[config.mk]
export PLATFORM = asap7
export DESIGN_NAME = serial_subtractor_flat
export DESIGN_NICKNAME = d
export VERILOG_FILES = /design/src/rtl/serial_subtractor_pkg.sv /design/src/rtl/serial_subtractor_if.sv /design/src/rtl/serial_subtractor_full_sub.sv /design/src/rtl/serial_subtractor.sv /design/src/flat_wrapper.sv
export SDC_FILE = /design/constraint.sdc
export NUM_CORES = 1
export LEC_CHECK = 0
export BUFFER_PORTS_ARGS = -buffer_cell BUFx2_ASAP7_75t_R
export CELL_PAD_IN_SITES_DETAIL_PLACEMENT = 0
export CELL_PAD_IN_SITES_GLOBAL_PLACEMENT = 1
export CORE_MARGIN = 1
export CORE_UTILIZATION = 35
export CORNER = BC
export DETAILED_ROUTE_END_ITERATION = 8
export HOLD_SLACK_MARGIN = 3.0
export PLACE_DENSITY = 0.63
export SLEW_MARGIN = 5
export SYNTH_ARGS = -nofsm -noshare
export SYNTH_HDL_FRONTEND = slang
export SYNTH_HIERARCHICAL = 1
export SYNTH_MINIMUM_KEEP_SIZE = 0
export SYNTH_SLANG_ARGS = --single-unit
[constraint.sdc]
# times in ps, capacitances in fF
create_clock -name clk -period 286 [get_ports clk]
set_input_delay 28.6 -clock clk [delete_from_list [all_inputs] [get_ports clk]]
set_output_delay 28.6 -clock clk [all_outputs]
set_load 5 [all_outputs]
[src/rtl/serial_subtractor_pkg.sv]
// ---------------------------------------------------------------------------
// serial_subtractor_pkg
//
// Purpose:
//   Shared definitions for the bit-serial subtractor slice. This holds the
//   controller state set, its legacy-compatible 2-bit constants, and the
//   default operand width.
//
// Contents:
//   state_e   - symbolic controller states (IDLE, RUN, DONE)
//   ST_IDLE   - 2-bit constant for IDLE
//   ST_RUN    - 2-bit constant for RUN
//   ST_DONE   - 2-bit constant for DONE
//   SUB_W     - default operand/result width (8)
//   sub_ref   - helper returning (x - y) mod 2^SUB_W together with the borrow
// ---------------------------------------------------------------------------
package serial_subtractor_pkg;

  // Symbolic controller states. The encoding is fixed because older blocks
  // decode the raw 2-bit value directly.
  typedef enum logic [1:0] {
    IDLE = 2'd0,
    RUN  = 2'd1,
    DONE = 2'd2
  } state_e;

  // Plain-vector versions of the states. The controller stores its state
  // in a logic vector, which keeps it compatible with legacy decoders.
  localparam logic [1:0] ST_IDLE = 2'(IDLE);
  localparam logic [1:0] ST_RUN  = 2'(RUN);
  localparam logic [1:0] ST_DONE = 2'(DONE);

  // Default operand and result width of the arithmetic library subtractor.
  localparam int SUB_W = 8;

  // Word-level reference for a SUB_W-bit unsigned subtraction. Bit SUB_W of
  // the return value is the borrow-out, and the low bits are the difference.
  function automatic logic [SUB_W:0] sub_ref(input logic [SUB_W-1:0] x,
                                             input logic [SUB_W-1:0] y);
    return {1'b0, x} - {1'b0, y};
  endfunction

endpackage

[src/rtl/serial_subtractor_if.sv]
// ---------------------------------------------------------------------------
// serial_subtractor_if
//
// Purpose:
//   Bundles the start/done handshake and operand/result bus of the
//   bit-serial subtractor. The clock and reset stay as plain ports on the
//   modules.
//
// Parameters:
//   W       - operand and result width in bits (W >= 2)
//
// Signals:
//   start   - request, sampled by the subtractor only while idle
//   a       - minuend, captured on the accepted start edge
//   b       - subtrahend, captured on the accepted start edge
//   busy    - high while an operation is in flight (RUN or DONE)
//   done    - one-cycle pulse when diff/borrow hold a fresh result
//   diff    - registered result, (a - b) mod 2^W
//   borrow  - registered final borrow-out, 1 iff a < b (unsigned)
//
// Modports:
//   master  - requester side (drives start/a/b)
//   slave   - subtractor side (drives busy/done/diff/borrow)
// ---------------------------------------------------------------------------
interface serial_subtractor_if #(
  parameter int W = serial_subtractor_pkg::SUB_W
);

  logic         start;
  logic [W-1:0] a;
  logic [W-1:0] b;
  logic         busy;
  logic         done;
  logic [W-1:0] diff;
  logic         borrow;

  modport master (
    output start,
    output a,
    output b,
    input  busy,
    input  done,
    input  diff,
    input  borrow
  );

  modport slave (
    input  start,
    input  a,
    input  b,
    output busy,
    output done,
    output diff,
    output borrow
  );

endinterface

[src/rtl/serial_subtractor_full_sub.sv]
// ---------------------------------------------------------------------------
// full_sub
//
// Purpose:
//   A combinational 1-bit full subtractor cell. It is built from gate
//   primitives in the same way as the library's half/full adder cells.
//   The cell computes x - y - bin.
//
// Ports:
//   x     input   minuend bit
//   y     input   subtrahend bit
//   bin   input   borrow-in
//   d     output  difference bit, x ^ y ^ bin
//   bout  output  borrow-out, (~x & y) | (~(x ^ y) & bin)
// ---------------------------------------------------------------------------
module full_sub (
  input  logic x,
  input  logic y,
  input  logic bin,
  output logic d,
  output logic bout
);

  logic x_xor_y;
  logic x_n;
  logic xy_eq;
  logic gen_borrow;
  logic prop_borrow;

  // The difference bit is the three-way parity of the inputs.
  xor g_xy   (x_xor_y, x, y);
  xor g_d    (d, x_xor_y, bin);

  // A borrow is generated when x=0 and y=1. An incoming borrow passes
  // through when x and y are equal.
  not g_xn   (x_n, x);
  and g_gen  (gen_borrow, x_n, y);
  not g_eq   (xy_eq, x_xor_y);
  and g_prop (prop_borrow, xy_eq, bin);
  or  g_bout (bout, gen_borrow, prop_borrow);

endmodule

[src/rtl/serial_subtractor.sv]
// ---------------------------------------------------------------------------
// serial_subtractor
//
// Purpose:
//   A bit-serial W-bit unsigned subtractor that computes diff = a - b,
//   least significant bit first, one bit per clock. The datapath uses a
//   single full_sub cell and a borrow flop. Two operand shift registers
//   feed the cell, and a result shift register collects the difference
//   bits. This block is the low-area alternative to a parallel
//   ripple-borrow subtractor.
//
// Timing:
//   The start request is accepted at edge E0. RUN then lasts W cycles, and
//   done is high in the single cycle after edge E0+W. One operation is
//   completed every W+2 cycles.
//
// Parameters:
//   W       - operand and result width in bits (W >= 2)
//
// Ports:
//   clk     input   rising-edge clock
//   rst     input   synchronous, active-high reset (wins over start)
//   bus     slave   handshake/operand/result bundle (see serial_subtractor_if)
// ---------------------------------------------------------------------------
module serial_subtractor
  import serial_subtractor_pkg::*;
#(
  parameter int W = SUB_W
) (
  input  logic                  clk,
  input  logic                  rst,
  serial_subtractor_if.slave    bus
);

  // The counter only has to reach W-1, so $clog2(W) bits are enough and it
  // never wraps inside an operation. Clamp to one bit so the code stays legal.
  localparam int CW = (W > 2) ? $clog2(W) : 1;
  localparam logic [CW-1:0] LAST_BIT = CW'(W - 1);

  logic [1:0]    state;
  logic [W-1:0]  sa;
  logic [W-1:0]  sb;
  logic [W-1:0]  sr;
  logic          br;
  logic [CW-1:0] cnt;
  logic [W-1:0]  diff_q;
  logic          borrow_q;

  logic          cell_d;
  logic          cell_bout;

  // The only arithmetic in the datapath. It always looks at the current LSBs
  // of the operand shift registers and at the running borrow.
  full_sub u_cell (
    .x    (sa[0]),
    .y    (sb[0]),
    .bin  (br),
    .d    (cell_d),
    .bout (cell_bout)
  );

  // Controller and datapath registers.
  //
  // IDLE loads fresh operands on start. RUN retires one bit per cycle. On
  // the W-th RUN cycle the completed word, including the bit being produced
  // at that edge, goes straight into the output register. Because of this,
  // diff and borrow only move on the edge that enters DONE. A partial result
  // therefore never shows, and reset clears everything, including the
  // outputs.
  always_ff @(posedge clk) begin
    if (rst) begin
      state    <= ST_IDLE;
      sa       <= '0;
      sb       <= '0;
      sr       <= '0;
      br       <= 1'b0;
      cnt      <= '0;
      diff_q   <= '0;
      borrow_q <= 1'b0;
    end else begin
      case (state)
        ST_IDLE: begin
          if (bus.start) begin
            sa    <= bus.a;
            sb    <= bus.b;
            br    <= 1'b0;
            cnt   <= '0;
            state <= ST_RUN;
          end
        end

        ST_RUN: begin
          sa  <= {1'b0, sa[W-1:1]};
          sb  <= {1'b0, sb[W-1:1]};
          sr  <= {cell_d, sr[W-1:1]};
          br  <= cell_bout;
          cnt <= cnt + 1'b1;
          if (cnt == LAST_BIT) begin
            diff_q   <= {cell_d, sr[W-1:1]};
            borrow_q <= cell_bout;
            state    <= ST_DONE;
          end
        end

        ST_DONE: begin
          state <= ST_IDLE;
        end

        default: begin
          state <= ST_IDLE;
        end
      endcase
    end
  end

  // Status outputs are decoded directly from the state register. This
  // keeps done free of glitches and guarantees it is low in IDLE and RUN.
  // start is ignored while busy, so the request side needs no queue.
  assign bus.busy   = (state != ST_IDLE);
  assign bus.done   = (state == ST_DONE);
  assign bus.diff   = diff_q;
  assign bus.borrow = borrow_q;

endmodule
[src/flat_wrapper.sv]
// flat-port wrapper written by rule: the top's interface ports become plain ports
module serial_subtractor_flat import serial_subtractor_pkg::*;
#(
  parameter int W = SUB_W
)
  (clk, rst, bus_start, bus_a, bus_b, bus_busy, bus_done, bus_diff, bus_borrow);
  serial_subtractor_if #(.W(W)) bus_i ();
  input  logic clk;
  input  logic rst;
  input wire logic [$bits(bus_i.start)-1:0] bus_start;
  input wire logic [$bits(bus_i.a)-1:0] bus_a;
  input wire logic [$bits(bus_i.b)-1:0] bus_b;
  output wire logic [$bits(bus_i.busy)-1:0] bus_busy;
  output wire logic [$bits(bus_i.done)-1:0] bus_done;
  output wire logic [$bits(bus_i.diff)-1:0] bus_diff;
  output wire logic [$bits(bus_i.borrow)-1:0] bus_borrow;
  assign bus_i.start = bus_start;
  assign bus_i.a = bus_a;
  assign bus_i.b = bus_b;
  assign bus_busy = bus_i.busy;
  assign bus_done = bus_i.done;
  assign bus_diff = bus_i.diff;
  assign bus_borrow = bus_i.borrow;
  serial_subtractor #(.W(W)) u_core (.clk(clk), .rst(rst), .bus(bus_i));
endmodule
==> results of run 1 <==
[cells in the mapped netlist, drive strengths merged]
master  count
INV        28
AOI221     13
AND3        2
DFFHQN     38
OA22        1
OR3        12
OA21       15
AO21        7
AOI211      1
AOI21       2
FA          1
AND2        4
AO22        2
OA211      17
OAI21       2
NOR2        3
OR4         1
BUF        15
NAND2      17
[registers in the layout, indices dropped and copies added (netlist names)]
signal and cells:
u_core/br 1, u_core/bus.borrow 1, u_core/bus.diff 8, u_core/cnt 3, u_core/sa 8, u_core/sb 8
u_core/sr 7, u_core/state 2
[worst reg2reg max path: cells and delay by family, from the launching register on]
| kind | cells | stage delay (ps) |
|---|---|---|
| AO/OA/AOI/OAI | 2 | 58 |
| flip-flops | 1 | 72 |
| AND/OR/NAND/NOR | 1 | 69 |
[layout make-up]
class	instances	area, um^2
clock buffers	7	0.510
fillers	341	42.4
inverters	28	1.37
multi-input cells	100	11.6
flip-flops and latches	38	11.1
well taps	62	1.81
repair buffers	30	2.20
[routing by layer]
| layer | wire length (um) | global-route usage (%) |
|---|---|---|
| M2 | 173 | 11.5 |
| M3 | 195 | 9.14 |
| M4 | 31 | 2.26 |
| M5 | 24 | 2.20 |
| M6 | 0 | 0 |
| M7 | 0 | 0 |
[through the flow]
| step | util [%] | hold slack [ps] | power (mW) |
|---|---|---|---|
| after CTS | 40.2 | 7.10 | 0.377 |
| after floorplan | - | 34.9 | 0.280 |
| after detailed placement | 39.5 | 36.2 | 0.288 |
| final | 40.2 | 7.97 | 0.375 |
| after global placement | 39.5 | 35.9 | 0.287 |
| after global routing | 40.2 | 7.55 | 0.387 |
[worst paths after layout]
kind,startpoint,endpoint,cells after the start
worst max-delay path,u_core/state[1]$_SDFFE_PP0P_,bus_done,3
worst min register to register,u_core/cnt[2]$_SDFFE_PP0P_,u_core/cnt[2]$_SDFFE_PP0P_,1
worst min-delay path,bus_a[6],u_core/sa[6]$_SDFFE_PP0P_,3
worst max register to register,u_core/state[1]$_SDFFE_PP0P_,u_core/sb[6]$_SDFFE_PP0P_,3
[kinds of logic (layout without fill, tap and decap cells)]
logic type / Yosys count / in the layout
and+or+nand+nor: 39 / 39
AOI/OAI and AO/OA: 60 / 60
buffers and inverters: 43 / 65
adders and majority gates: 1 / 1
DFF: 38 / 38
[report_power, final]
part / switching, mW / internal (mW) / total (mW)
registers: 0.00782 / 0.212 / 0.220
logic: 0.0317 / 0.0280 / 0.0597
clock network: 0.0624 / 0.0326 / 0.0950
total: 0.102 / 0.273 / 0.375
==> qor.csv, run 1 <==
stage;metric;value;unit
cells_and_area;ant diodes;0;
sta;Slew @ Worst Pin;129;ps
yosys;leading area contributor after synthesis;DFFHQNx1;
critical_path;CP required;257;ps
sta;period utilization;74.8;%
power;Leak;15.5;nW
flow_run;max cap viols;0;
clock_network;Longest Clk Path Bufs;2;
clock_network;Setup Buffers After CTS;0;
power;pwr dens;13100;mW/mm^2
yosys;largest family of logic cells by synthesized area;compound AO/OA/AOI/OAI gates;
critical_path;r2r setup slk;83;ps
floorplanning;Initial Util;36.0;%
sta;setup violators final;0;
route;vias per inst;6.03;
floorplanning;Rows;31;
critical_path;CP cell instances;INVx3 > AND2x2 > BUFx2;
grt;vias in the first global route;1602;
cells_and_area;share of cells above drive strength 1;39.4;%
placed_design;dpl cells;258;
sta;RSZ-0062 raised after global routing;no;
route;drt initial violations;14;
status;status;finished clean;
yosys;cell count after synthesis;181;
route;first-pass detailed-route iteration total;3;
sta;Clock Skew;2.81;ps
grt;All-Layer GR Usage;5.11;%
yosys;post-synthesis xor/xnor area fraction;0;%
route;drt wl/cell;1.60;um
critical_path;CP Buf/Inv Count;2;
critical_path;nature of the critical path startpoint;flip-flop;
yosys;simple-gate portion of the synthesized area;13.9;%
cells_and_area;Nets;223;
clock_network;clock latency on the worst-skew pair;38;ps
route;DRT Wirelength;424;um
yosys;Seq cells post-synth;38;
yosys;yosys synthesis warning count;34;
clock_network;cts hold-fix bufs;0;
yosys;Compound-Gate Fraction of Synth Area;30.7;%
floorplanning;die height;10.5;um
clock_network;TritonCTS buffer count;5;
clock_network;CTS tree;done;
grt;GR Overflow Total;0;
cells_and_area;commonest non-fill, non-tap cell in the layout;DFFHQNx1;
critical_path;Max stage delay on crit path;75;ps
floorplanning;io pins;30;
route;vias;1597;
clock_network;CTS root buffer;BUFx2;
sta;final worst setup slack;72.1;ps
grt;first-pass GRT wire length;734;um
critical_path;Worst setup EP type;output port;
sta;Final Critical Period;214;ps
sta;final hold vios;0;
yosys;area share of the largest cell type after synthesis;43.4;%
floorplanning;placeable core area;71.0;um^2
yosys;Syn Nets;201;
yosys;sequential share of the synthesized area;43.4;%
clock_network;Sink Count;38;
clock_network;PostCTS Resize Cnt;0;
sta;Slew HR;59.8;%
critical_path;family with the most delay on the worst path;flip-flops;
sta;Final TNS setup;0;ps
route;number of remaining DRC errors;0;
sta;f_max;4.67;GHz
critical_path;worst path arrival time;185;ps
placed_design;DP Wirelength;299;um
yosys;Adder-Cell Fraction of Synth Area;0.800;%
cells_and_area;most frequent cells in the layout;38 x DFFHQNx1, 36 x BUFx2, 24 x INVx1, 17 x OA211x2, 16 x NAND2x1;
grt;largest net degree at the start of global routing;38;
placed_design;pre-CTS WS;88.0;ps
floorplanning;die area;111;um^2
critical_path;CP Class;reg -> out;
power;worst vdd rail ir drop;1.97;mV
min_path;Hold Crit Class;in -> reg;
clock_network;H-tree levels;2;
cells_and_area;Non-Filler Instances;265;
yosys;mapped cell area;25.5;um^2
critical_path;critical path's slowest cell;DFFHQNx1;
cells_and_area;Synth-to-Final Area Change;11.8;%
placed_design;gpl congestion;0.513;
floorplanning;DIE WIDTH;10.5;um
yosys;library cells used by synthesis;25;
sta;Max Slew Vio Count;0;
placed_design;Placement Cell Area;28.0;um^2
cells_and_area;Final Cell Area;28.5;um^2
yosys;Post-Syn Area per Cell;0.141;um^2
critical_path;crit path max fanout;12;
route;antenna viol nets, final;0;
placed_design;Port Buf Inserts;29;
clock_network;Worst-path clk slew;24;ps
yosys;Area contributors post-synth;DFFHQNx1 43%, AOI221x1 10%, OA211x2 7.8%;
Power figures use the tool's default switching activity.
==> inputs of run 2 (changes only) <==
- PLACE_DENSITY: 0.63 -> 0.66
- clock period: 286 -> 180 ps (I/O delays scaled with it)
==> run 2 against run 1 <==
- sequential cell count did not move
- clock skew rose by 1.2 ps
- clock power rose by 69%
- hold slack got worse by 2.2 ps
- sequential power rose by 58%
- register-to-register slack got worse by 75 ps
- combinational power rose by 83%
- via count rose by 4.4%
- cell count rose by 9.8%
- clock-buffer cell count did not move
- utilization rose by 3.1 points
- critical path type unchanged
- largest power group unchanged
==> qor.csv, run 2 (synthesis results as in run 1) <==
stage;metric;value;unit
status;status;finished clean;
clock_network;H-tree levels;2;
cells_and_area;commonest non-fill, non-tap cell in the layout;BUFx2;
route;M3 WL;194;um
grt;vias in the first global route;1569;
sta;Slew HR;73.8;%
cells_and_area;Synth-to-Final Area Change;20.5;%
min_path;Hold Crit Class;in -> reg;
critical_path;Max stage delay on crit path;50;ps
cells_and_area;Non-Filler Instances;291;
cells_and_area;ant diodes;0;
critical_path;worst path arrival time;156;ps
floorplanning;Rows;31;
route;drt initial violations;60;
clock_network;CTS tree;done;
clock_network;Worst-path clk slew;27;ps
power;Tot Pwr;0.618;mW
sta;Final TNS setup;0;ps
placed_design;dpl cells;265;
floorplanning;placeable core area;71.0;um^2
critical_path;R2R depth;7;
critical_path;critical path's slowest cell;DFFHQNx2;
sta;f_max;5.75;GHz
sta;final hold vios;0;
sta;Clock Skew;4.01;ps
grt;GR Overflow Total;0;
critical_path;CP cell instances;INVx3 > BUFx3 > AND2x2 > BUFx2;
min_path;Worst Hold Path Cells;4;
grt;All-Layer GR Usage;4.99;%
critical_path;R2R Path End;u_core/sb[6]$_SDFFE_PP0P_;
sta;Slew @ Worst Pin;83.7;ps
min_path;Min-Delay Endpoint;u_core/sa[4]$_SDFFE_PP0P_;
critical_path;crit path max fanout;9;
sta;Max Slew Vio Count;0;
cells_and_area;share of cells above drive strength 1;46.7;%
clock_network;Sink Count;38;
placed_design;Port Buf Inserts;29;
min_path;hold path startpoint;bus_a[4];
floorplanning;die height;10.5;um
route;vias;1667;
route;antenna viol nets, final;0;
placed_design;gpl congestion;0.503;
power;Leak;17.7;nW
placed_design;DP Wirelength;297;um
critical_path;r2r setup slk;8;ps
sta;RSZ-0062 raised after global routing;no;
route;wire length on M2;196;um
sta;setup violators final;0;
critical_path;CP Class;reg -> out;
route;number of remaining DRC errors;0;
grt;largest net degree at the start of global routing;38;
clock_network;clock latency on the worst-skew pair;39;ps
route;drt wl/cell;1.49;um
floorplanning;die area;111;um^2
cells_and_area;Reg area;11.1;um^2
sta;Fin Hold WS;5.75;ps
route;first-pass detailed-route iteration total;3;
power;worst vdd rail ir drop;4.06;mV
critical_path;Worst setup EP type;output port;
route;vias per inst;5.73;
floorplanning;Initial Util;36.0;%
clock_network;Longest Clk Path Bufs;2;
critical_path;CP required;162;ps
route;max layer used;M5;
floorplanning;DIE WIDTH;10.5;um
sta;period utilization;96.6;%
floorplanning;io pins;30;
cells_and_area;most frequent cells in the layout;52 x BUFx2, 37 x DFFHQNx1, 24 x INVx1, 17 x OA211x2, 16 x NAND2x1;
cells_and_area;Nets;248;
clock_network;TritonCTS buffer count;5;
power;pwr dens;20100;mW/mm^2
sta;Final Critical Period;174;ps
route;M4 Routed Length;31;um
critical_path;nature of the critical path startpoint;flip-flop;
route;DRT Wirelength;434;um
critical_path;worst reg2reg path startpoint;u_core/state[1]$_SDFFE_PP0P_;
grt;first-pass GRT wire length;713;um
cells_and_area;area occupied by multi-input gates;11.6;um^2
cells_and_area;fillers;351;
flow_run;max cap viols;0;
clock_network;CTS root buffer;BUFx2;
## run 2: worst max-delay path by stage
stage | start | endpoint | slack, ps | cells after the start
finish | u_core/state[1]$_SDFFE_PP0P_ | bus_done | 6 | 4
global route | u_core/state[1]$_SDFFE_PP0P_ | bus_done | 0.5 | 4
CTS | u_core/state[1]$_SDFFE_PP0P_ | bus_done | 5 | 4
detailed placement | u_core/state[0]$_SDFFE_PP0P_ | u_core/sa[4]$_SDFFE_PP0P_ | 15 | 5
global placement | u_core/state[0]$_SDFFE_PP0P_ | u_core/sa[4]$_SDFFE_PP0P_ | 17 | 5
floorplan | u_core/state[0]$_SDFFE_PP0P_ | u_core/bus.borrow$_SDFFE_PP0P_ | 24 | 6
## run 2: stage by stage
step	setup slack, ps	area, um^2	utilization (%)
after CTS	5.20	30.7	43.3
after detailed placement	15.5	28.7	40.5
after global routing	0.510	30.8	43.4
after floorplan	23.9	25.5	-
after global placement	16.5	28.7	40.5
final	6.18	30.8	43.4
## run 2: final cells by class
cell class	instances	area share [%]
tap	62	5.88
clock inverter	1	0.237
multi-input combinational	100	37.6
timing repair buffer	55	14.1
clock buffer	7	1.66
sequential	38	36.1
inverter	28	4.45
## run 2: repair_timing
action	in CTS	in global routing
pin swaps	0	1
hold buffers	16	0
endpoints found under the setup margin	2	1
hold endpoints to repair	15	0
resized for setup	1	1
setup buffers	2	0
## run 2: layer usage
| metal | GRT usage [%] | up-vias |
|---|---|---|
| M1 | - | 714 |
| M2 | 11.5 | 886 |
| M3 | 9.08 | 51 |
| M4 | 2.34 | 16 |
| M5 | 1.60 | 0 |
| M6 | 0 | 0 |
| M7 | 0 | - |
## run 2: report_power, final
part | internal, mW | leakage (nW) | switching, mW
logic | 0.0535 | 11.1 | 0.0551
registers | 0.338 | 6.21 | 0.00995
clock network | 0.0547 | 0.353 | 0.107
## run 2: worst max-delay path: cells and delay by family, from the launching register on
| kind | cells | cell delay [ps] |
|---|---|---|
| buf+inv | 3 | 50 |
| simple gates | 1 | 16 |
| flops | 1 | 50 |
==> inputs of run 3 (changes only) <==
- CORE_ASPECT_RATIO: default -> 0.9
- PLACE_DENSITY: 0.66 -> 0.63
- clock period: 180 -> 198 ps (I/O delays scaled with it)
==> run 3 against run 2 <==
- via count is 5.2% higher
- cell count is 2.7% lower
- hold slack worse by 0.52 ps
- global-route usage is 0.30 points higher
- sequential cell count stayed put
- die area hardly changed
- setup slack better by 8.3 ps
- critical path type unchanged
- critical endpoint unchanged
==> qor.csv, run 3 (synthesis results as in run 1) <==
stage;metric;value;unit
power;Combinational Power Share;17.1;%
critical_path;family with the most delay on the worst path;flip-flops;
clock_network;CTS root buffer;BUFx2;
critical_path;Max stage delay on crit path;62;ps
floorplanning;die height;10.1;um
power;Int Power;0.408;mW
power;Switch Pwr;0.165;mW
route;max layer used;M5;
sta;period utilization;92.7;%
sta;final hold vios;0;
status;status;finished clean;
sta;Final TNS setup;0;ps
cells_and_area;fillers;376;
min_path;Hold Crit Class;in -> reg;
clock_network;Worst-path clk slew;29;ps
sta;setup violators final;0;
placed_design;gpl congestion;0.507;
floorplanning;io pins;30;
route;antenna viol nets, final;0;
clock_network;H-tree levels;2;
critical_path;nature of the critical path startpoint;flip-flop;
power;Tot Pwr;0.573;mW
placed_design;Placement Cell Area;28.5;um^2
cells_and_area;most frequent cells in the layout;50 x BUFx2, 37 x DFFHQNx1, 24 x INVx1, 17 x OA211x2, 16 x NAND2x1;
flow_run;max cap viols;0;
critical_path;CP Class;reg -> out;
route;drt wl/cell;1.63;um
placed_design;DP Wirelength;323;um
clock_network;Longest Clk Path Bufs;2;
critical_path;crit path max fanout;12;
route;M4 Routed Length;23;um
route;drt initial violations;33;
power;worst vdd rail ir drop;4.41;mV
floorplanning;die area;111;um^2
cells_and_area;Nets;244;
floorplanning;Initial Util;36.4;%
sta;Slew @ Worst Pin;86.1;ps
cells_and_area;Final Cell Area;30.3;um^2
clock_network;clock latency on the worst-skew pair;39;ps
route;DRT Wirelength;460;um
cells_and_area;share of cells above drive strength 1;45.8;%
critical_path;CP required;178;ps
grt;GR Overflow Total;0;
cells_and_area;area occupied by multi-input gates;11.6;um^2
critical_path;Worst setup EP type;output port;
floorplanning;DIE WIDTH;11.0;um
clock_network;CTS tree;done;
critical_path;CP cell instances;INVx3 > AND2x2 > BUFx2;
critical_path;CP Buf/Inv Count;2;
grt;largest net degree at the start of global routing;28;
clock_network;Setup Buffers After CTS;0;
cells_and_area;Reg area;11.1;um^2
power;Flop pwr share;55.5;%
cells_and_area;ant diodes;0;
placed_design;Port Buf Inserts;29;
route;wire length on M2;196;um
sta;f_max;5.45;GHz
floorplanning;Rows;29;
floorplanning;placeable core area;70.2;um^2
route;M3 WL;220;um
sta;Slew HR;73.1;%
route;first-pass detailed-route iteration total;3;
sta;Final Critical Period;184;ps
grt;first-pass GRT wire length;758;um
grt;All-Layer GR Usage;5.29;%
route;vias;1753;
clock_network;TritonCTS buffer count;5;
placed_design;dpl cells;259;
route;vias per inst;6.19;
sta;Fin Hold WS;5.22;ps
sta;Clock Skew;3.51;ps
power;Leak;17.0;nW
cells_and_area;commonest non-fill, non-tap cell in the layout;BUFx2;
power;clock network power share;27.4;%
critical_path;critical path's slowest cell;DFFHQNx2;
power;Sw Share;28.8;%
route;number of remaining DRC errors;0;
clock_network;Sink Count;38;
sta;Max Slew Vio Count;0;
cells_and_area;Synth-to-Final Area Change;18.6;%
critical_path;worst path arrival time;164;ps
power;pwr dens;18900;mW/mm^2
cells_and_area;Non-Filler Instances;283;
sta;RSZ-0062 raised after global routing;no;
grt;vias in the first global route;1819;
-- run 3: what timing repair did --
action | in CTS | in global routing
hold buffers | 16 | 0
resized for setup | 0 | 1
endpoints found under the hold margin | 15 | 0
endpoints found under the setup margin | 0 | 1
-- run 3: worst reg2reg max path: stages (launching register included) --
cell	delay, ps
DFFHQNx1	55
OR4x1	54
NOR2x2	32
NAND2x1	10
OA211x2	26
-- run 3: final cells by class --
| class | count | share of cell area, % |
|---|---|---|
| Inverter | 28 | 4.53 |
| Multi-Input combinational cell | 100 | 38.2 |
| Tap cell | 58 | 5.58 |
| Clock inverter | 2 | 0.481 |
| Sequential cell | 38 | 36.6 |
| Clock buffer | 6 | 1.59 |
| Timing Repair Buffer | 51 | 13.0 |
-- run 3: through the flow --
step                      setup WS [ps]  util (%)
final                              14.5      43.1
after global routing               7.25      43.1
after CTS                          2.61      43.1
after detailed placement           19.4      40.6
after global placement             21.7      40.6
after floorplan                    41.9         -
-- run 3: path summary, 6_finish.rpt --
path,from,end,slack [ps],depth (start not counted)
max reg2reg,u_core/state[0]$_SDFFE_PP0P_,u_core/bus.diff[0]$_SDFFE_PP0P_,20,4
min,rst,u_core/sb[1]$_SDFFE_PP0P_,5,3
min reg2reg,u_core/cnt[2]$_SDFFE_PP0P_,u_core/cnt[2]$_SDFFE_PP0P_,38,1
max,u_core/state[1]$_SDFFE_PP0P_,bus_done,14,3
-- run 3: metal layers --
metal,global-route usage (%),up-vias
M1,-,706
M2,11.3,952
M3,10.3,67
M4,2.01,28
M5,2.20,0
M6,0,0
M7,0,-
-- run 3: power by group through the flow --
stage | sequential [mW] | combinational [mW] | clock (mW)
floorplan | 0.327 | 0.0785 | 0
global placement | 0.328 | 0.0912 | 0
detailed placement | 0.329 | 0.0913 | 0
CTS | 0.318 | 0.0989 | 0.157
global route | 0.319 | 0.103 | 0.165
finish | 0.318 | 0.0981 | 0.157
